**src/rtl/muldiv_sequencer.sv**
```systemverilog
// -----------------------------------------------------------------------------
// muldiv_sequencer
// Iterative RV32M multiply/divide unit for the execute stage. Accepts one op,
// runs a shift-add multiply or restoring divide on operand magnitudes over
// 32/STEPS_PER_CYCLE cycles, fixes the sign in one extra cycle, and returns
// the result with its destination register as a one-cycle done pulse.
//
// Ports:
//   clk, rst_n        clock (rising edge), asynchronous active-low reset
//   start             issue request; honoured only in IDLE or DONE
//   op[2:0]           0 MUL 1 MULH 2 MULHSU 3 MULHU 4 DIV 5 DIVU 6 REM 7 REMU
//   operand_a/b[31:0] rs1 / rs2 values
//   rd_in[4:0]        destination register of the issued op
//   flush             abort any op in progress; no done follows
//   busy              combinational stall request to the hazard logic
//   done              one-cycle result-valid pulse
//   result[31:0]      final result, held until the next completion
//   rd_out[4:0]       destination register paired with result
// -----------------------------------------------------------------------------
module muldiv_sequencer #(
    parameter int STEPS_PER_CYCLE = 1
) (
    input  logic        clk,
    input  logic        rst_n,
    input  logic        start,
    input  logic [2:0]  op,
    input  logic [31:0] operand_a,
    input  logic [31:0] operand_b,
    input  logic [4:0]  rd_in,
    input  logic        flush,
    output logic        busy,
    output logic        done,
    output logic [31:0] result,
    output logic [4:0]  rd_out
);

    localparam int N = 32 / STEPS_PER_CYCLE;

    localparam logic [2:0] OP_MUL    = 3'd0;
    localparam logic [2:0] OP_MULH   = 3'd1;
    localparam logic [2:0] OP_MULHSU = 3'd2;
    localparam logic [2:0] OP_DIV    = 3'd4;
    localparam logic [2:0] OP_REM    = 3'd6;

    typedef enum logic [1:0] {S_IDLE, S_CALC, S_FIX, S_DONE} state_t;

    state_t      state;
    logic [4:0]  count;
    logic [2:0]  op_q;
    logic [4:0]  rd_q;
    logic [31:0] opnd;      // multiplicand (mul) or divisor (div) magnitude
    logic [31:0] acc_hi;    // product high word / partial remainder
    logic [31:0] acc_lo;    // multiplier being consumed / quotient being built
    logic        neg_q;     // final result must be negated in FIX

    // ---------------- issue-time decode ----------------
    logic        a_signed, b_signed, sa, sb, neg_issue;
    logic [31:0] a_mag, b_mag;
    logic        is_div, div_zero, div_ovf, early_hit;
    logic [31:0] early_result;

    assign is_div    = op[2];
    assign a_signed  = (op == OP_MULH) || (op == OP_MULHSU) || (op == OP_DIV) || (op == OP_REM);
    assign b_signed  = (op == OP_MULH) || (op == OP_DIV) || (op == OP_REM);
    assign sa        = a_signed && operand_a[31];
    assign sb        = b_signed && operand_b[31];
    assign a_mag     = sa ? (~operand_a + 32'd1) : operand_a;
    assign b_mag     = sb ? (~operand_b + 32'd1) : operand_b;
    // Remainder takes the dividend's sign; product and quotient take sa^sb.
    assign neg_issue = (is_div && op[1]) ? sa : (sa ^ sb);

    assign div_zero  = is_div && (operand_b == 32'd0);
    assign div_ovf   = is_div && !op[0] && (operand_a == 32'h8000_0000) && (operand_b == 32'hFFFF_FFFF);
    assign early_hit = div_zero || div_ovf;

    always_comb begin
        // NOTE: every always_comb output gets a default first so no path can infer a latch.
        early_result = 32'd0;
        if (div_zero)
            early_result = op[1] ? operand_a : 32'hFFFF_FFFF;
        else if (div_ovf)
            early_result = op[1] ? 32'd0 : 32'h8000_0000;
    end

    // ---------------- iteration datapath ----------------
    logic [31:0] step_hi, step_lo;
    logic [32:0] rs, sum;
    logic        qbit;

    always_comb begin
        step_hi = acc_hi;
        step_lo = acc_lo;
        rs      = 33'd0;
        sum     = 33'd0;
        qbit    = 1'b0;
        for (int i = 0; i < STEPS_PER_CYCLE; i++) begin
            if (op_q[2]) begin
                // Restoring divide: bring in the next dividend bit, try the subtract.
                rs   = {step_hi, step_lo[31]};
                qbit = (rs >= {1'b0, opnd});
                if (qbit)
                    rs = rs - {1'b0, opnd};
                step_hi = rs[31:0];
                step_lo = {step_lo[30:0], qbit};
            end else begin
                // Shift-add multiply: conditionally add, then shift the 65-bit pair right.
                sum     = {1'b0, step_hi} + (step_lo[0] ? {1'b0, opnd} : 33'd0);
                step_lo = {sum[0], step_lo[31:1]};
                step_hi = sum[32:1];
            end
        end
    end

    // ---------------- sign fix and result select ----------------
    logic [63:0] prod_f;
    logic [31:0] quot_f, rem_f, fix_result;

    assign prod_f = neg_q ? (~{acc_hi, acc_lo} + 64'd1) : {acc_hi, acc_lo};
    assign quot_f = neg_q ? (~acc_lo + 32'd1) : acc_lo;
    assign rem_f  = neg_q ? (~acc_hi + 32'd1) : acc_hi;

    always_comb begin
        fix_result = prod_f[63:32];
        if (op_q == OP_MUL)
            fix_result = prod_f[31:0];
        else if (op_q[2])
            fix_result = op_q[1] ? rem_f : quot_f;
    end

    assign busy = (start && (state == S_IDLE || state == S_DONE))
               || (state == S_CALC) || (state == S_FIX);

    // ---------------- control ----------------
    // NOTE: sequential state uses non-blocking assignments so every register samples pre-edge values.
    always_ff @(posedge clk or negedge rst_n) begin
        if (!rst_n) begin
            state  <= S_IDLE;
            count  <= 5'd0;
            op_q   <= 3'd0;
            rd_q   <= 5'd0;
            opnd   <= 32'd0;
            acc_hi <= 32'd0;
            acc_lo <= 32'd0;
            neg_q  <= 1'b0;
            result <= 32'd0;
            rd_out <= 5'd0;
            done   <= 1'b0;
        end else begin
            done <= 1'b0;
            if (flush) begin
                state <= S_IDLE;
            end else begin
                case (state)
                    S_IDLE, S_DONE: begin
                        if (start) begin
                            op_q <= op;
                            rd_q <= rd_in;
                            if (early_hit) begin
                                result <= early_result;
                                rd_out <= rd_in;
                                done   <= 1'b1;
                                state  <= S_DONE;
                            end else begin
                                opnd   <= is_div ? b_mag : a_mag;
                                acc_lo <= is_div ? a_mag : b_mag;
                                acc_hi <= 32'd0;
                                neg_q  <= neg_issue;
                                count  <= 5'(N - 1);
                                state  <= S_CALC;
                            end
                        end else begin
                            state <= S_IDLE;
                        end
                    end
                    S_CALC: begin
                        acc_hi <= step_hi;
                        acc_lo <= step_lo;
                        if (count == 5'd0)
                            state <= S_FIX;
                        else
                            count <= count - 5'd1;
                    end
                    S_FIX: begin
                        result <= fix_result;
                        rd_out <= rd_q;
                        done   <= 1'b1;
                        state  <= S_DONE;
                    end
                    default: state <= S_IDLE;
                endcase
            end
        end
    end

endmodule

```
**config.mk**
```make
export PLATFORM = ihp-sg13g2
export DESIGN_NAME = muldiv_sequencer
export DESIGN_NICKNAME = d
export VERILOG_FILES = /design/src/rtl/muldiv_sequencer.sv
export SDC_FILE = /design/constraint.sdc
export NUM_CORES = 1
export LEC_CHECK = 0
export ABC_AREA = 0
export BUFFER_PORTS_ARGS = -buffer_cell sg13g2_buf_2
export CORE_MARGIN = 20
export CORE_UTILIZATION = 55
export CTS_CLUSTER_DIAMETER = 40
export DETAILED_ROUTE_END_ITERATION = 12
export PLACE_DENSITY = 0.74
export SYNTH_ARGS = -nofsm -noshare
export SYNTH_HDL_FRONTEND = slang
export SYNTH_SLANG_ARGS = --single-unit
```
**constraint.sdc**
```tcl
create_clock -name clk -period 3.22 [get_ports clk]
set_clock_uncertainty 0.15 [all_clocks]
set_input_delay 0.322 -clock clk [delete_from_list [all_inputs] [get_ports clk]]
set_output_delay 0.322 -clock clk [all_outputs]
set_load 0.01 [all_outputs]
```
==> summary.md <==
| Metric | Value |
|---|---|
| Synth warn | `1` |
| GR Util Metal3 | `20.5%` |
| GRT Max-Usage Layer | `Metal2` |
| Worst setup path end | `result[31]` |
| Crit Path Category | `register to register` |
| Die height | `269 um` |
| Switching Share | `between 30% and 40%` |
| H-tree depth | `5` |
| Worst Setup Slack, final | `0.149 ns` |
| # Taps | `0` |
| Avg Cell Area, Syn | `12.3 sq um` |
| CP Max Fanout | `8` |
| Fin crit share | `95.4%` |
| First-pass GRT wire length | `112,000 um` |
| Prevailing post-synth register cell | `dfrbpq_1` |
| Critical-path cell list | `or4_1, nor3_2, nand3_1, or3_1, nor4_1, nand3_1, nand3b_1, o21ai_1, a21oi_1, o21ai_1, nand4_1, a21oi_1, a21o_1` |
| Synth cell count leaders | `nand2_1 (291), o21ai_1 (278), buf_1 (261)` |
| Final TNS setup | `0 ns` |
| Status | `complete, but fails checks` |
| # rows | `59` |
| Antenna Cells | `0` |
| Vias in the first global route | `16,100` |
| CTS buffer count | `49` |
| Sw Pwr | `slightly above 3 mW` |
| Tot GR Track Use | `a little over an eighth` |
| Seq pwr share | `36.4%` |
| Slew headroom | `a little over four fifths` |
| Post-layout util | `60.7%` |
| Failing checks | `fanout limit` |
| PwrDens | `289 mW/mm^2` |
| Placed cell areas | `0.0293 sq mm` |
| Maxcap violations | `0` |
| Mapped Cells | `2,333` |
| Vias per inst | `just under 7` |
| DP Wirelength | `60,000 um` |
| Count leader, synth | `nand2_1` |
| Worst hold margin | `approximately 0.044 ns` |
| GRT Metal2 Usage | `31.6%` |
| Sequential share of the synthesized area | `25.5%` |
| GR Util Metal4 | `around 1.6%` |
| First-pass DRT Iterations | `5` |
| Total wire length | `roughly 73,000 um` |
| Final hold viol count | `0` |
| Endpoints failing setup | `0` |
| Worst-skew pair later-pin latency | `0.38 ns` |
| Number of DRC markers in iteration 0 | `1,189` |
| Root Buffer | `buf_8` |
| Initial antenna violation count | `0` |
| GRT Residual Overflow | `0` |
| Hold WC Path Type | `input pin to register` |
| Worst slack at placement | `0.0488 ns` |
| VDD IR-drop max | `13,200 uV` |
| RSZ-0062 raised after global routing | `no` |
| Worst-path clk slew | `about 0.030 ns` |
| Clock power share | `24.6%` |
| Pwr Total | `8.95 mW` |
| Placeable Area | `0.0510 sq mm` |
| Yosys cell types | `33` |
| CTS tree | `done` |
| Syn nets | `2,409` |
| Via count | `16,900` |
| Post-synth top area share | `between 20% and 30%` |
| RR Endpoint | `result[31]` |
| Pleak | `1420 nW` |
| Clock Sinks | `150` |
| Post-Synthesis Cell Area | `0.0288 sq mm` |
| WL/cell | `29.8 um` |
| Starting density of the core | `56.5%` |
| Worst-margin pin slew | `roughly 0.42 ns` |
| Cell taking the most area after synthesis | `dfrbpq_1` |
| Internal power | `5.84 mW` |
| Die area | `0.0723 sq mm` |
| Critical Path Start Type | `register` |
| Register bit total from synthesis | `150` |
| Postcts setup bufs | `0` |
| Cell depth of the worst flop-to-flop path | `13` |
| Critical Path End Type | `register` |
| GP Congestion | `0.567` |
| Max Root-Sink Buffers | `3` |
| CP max stage delay | `0.32 ns` |
| Logic pwr share | `between 30% and 40%` |
| Nets | `2,531` |
| Number of cells after detailed placement | `2,399` |
| Max Clock Freq | `326 MHz` |
| Layout cell share with drive strength beyond 1 | `around 8.1%` |
| Max stage delay cell, worst path | `nand3_1` |
| DRT antenna net count | `0` |
| CP Launch Point | `acc_hi[1]` |
| DRC viols | `0` |
| Tmin final | `3.07 ns` |
| Final Non-Filler Cells | `2,463` |
| Max Slew Vio Count | `0` |
| Register-to-register setup slack | `~0.15 ns` |
| Worst R2R Start | `acc_hi[1]` |
| Area delta synth->final | `7.40%` |
| CP Data Required Time | `3.33 ns` |
| Worst EP arrival | `3.18 ns` |
| Pin count of the biggest net entering global routing | `17` |
| # IOs | `115` |
| Max-fanout violation count | `1` |
| Count of input and output buffers | `114` |
| Synth top area cells | `dfrbpq_1 (26%), o21ai_1 (8.8%), xnor2_1 (8.6%)` |
| Post-route cell area | `between 0.03 and 0.04 sq mm` |
| DIE WIDTH | `269 um` |
cells by family after synthesis:
group                     synth area share, %
and+or+nand+nor                          25.4
AOI/OAI and AO/OA                        21.4
buffers and inverters                    10.8
xor gates and xnor gates                 12.7
DFF                                      25.5
muxes                                    4.22
power groups by stage:
stage	Combinational [mW]	Sequential [mW]	Clock, mW
after floorplan	2.86	3.00	0
after global placement	3.29	3.25	0
after detailed placement	3.38	3.27	0
after CTS	3.42	3.25	2.19
after global routing	3.82	3.29	2.29
final	3.49	3.25	2.20
worst max-delay path: cells and delay by family (launching register included):
kind | cells | cell delay, ns
simple gates | 8 | 2.00
flops | 1 | 0.24
compound gates | 5 | 0.57
timing repair:
item	in CTS	in global routing
gates resized for setup	0	1
hold buffers	5	0
endpoints found under the setup margin	0	1
hold endpoints to repair	5	0
flip-flops by register name (all words and copies together) (netlist names):
name / count
result: 32
opnd: 32
neg_q: 1
done: 1
op_q: 3
rd_q: 5
count: 5
acc_hi: 32
state: 2
rd_out: 5
acc_lo: 32
cells in the final DEF, fill, tap and decap left out, types with 8 or more instances in the layout:
master / n
a21o_1: 30
a21oi_1: 182
a221oi_1: 54
a22oi_1: 77
and2_1: 54
and3_1: 15
buf_1: 255
buf_16: 16
buf_2: 129
buf_8: 38
dfrbpq_1: 150
inv_1: 83
mux2_1: 67
nand2_1: 291
nand2b_1: 69
nand3_1: 47
nand3b_1: 13
nand4_1: 18
nor2_1: 131
nor2b_1: 62
nor3_1: 49
nor3_2: 8
nor4_1: 24
o21ai_1: 278
or2_1: 26
or3_1: 17
or4_1: 12
xnor2_1: 171
xor2_1: 80
layout make-up:
class                   instances  area [sq um]
clock buffers                  49          1500
clock inverters                10          54.4
fillers                      2806         20000
inverters                      74           405
multi-input cells            1782         18300
flip-flops and latches        150          7350
repair buffers                398          3280
metal layers:
metal | vias up | wire, um
Metal1 | 8208 | -
Metal2 | 7834 | 34500
Metal3 | 825 | 32300
Metal4 | 19 | 6440
Metal5 | - | 128
worst min path at each step:
stage / startpoint / endpoint / slack (ns) / cells past startpoint
final: op[0] / op_q[0] / 0.04 / 3
after global routing: op[0] / op_q[0] / 0.01 / 3
after CTS: op[0] / op_q[0] / 0.009 / 3
after detailed placement: result[24] / result[24] / 0.13 / 2
after global placement: result[12] / result[12] / 0.13 / 2
after floorplan: op_q[0] / op_q[0] / 0.13 / 2
Note: power is estimated with default switching activity, not from simulation.
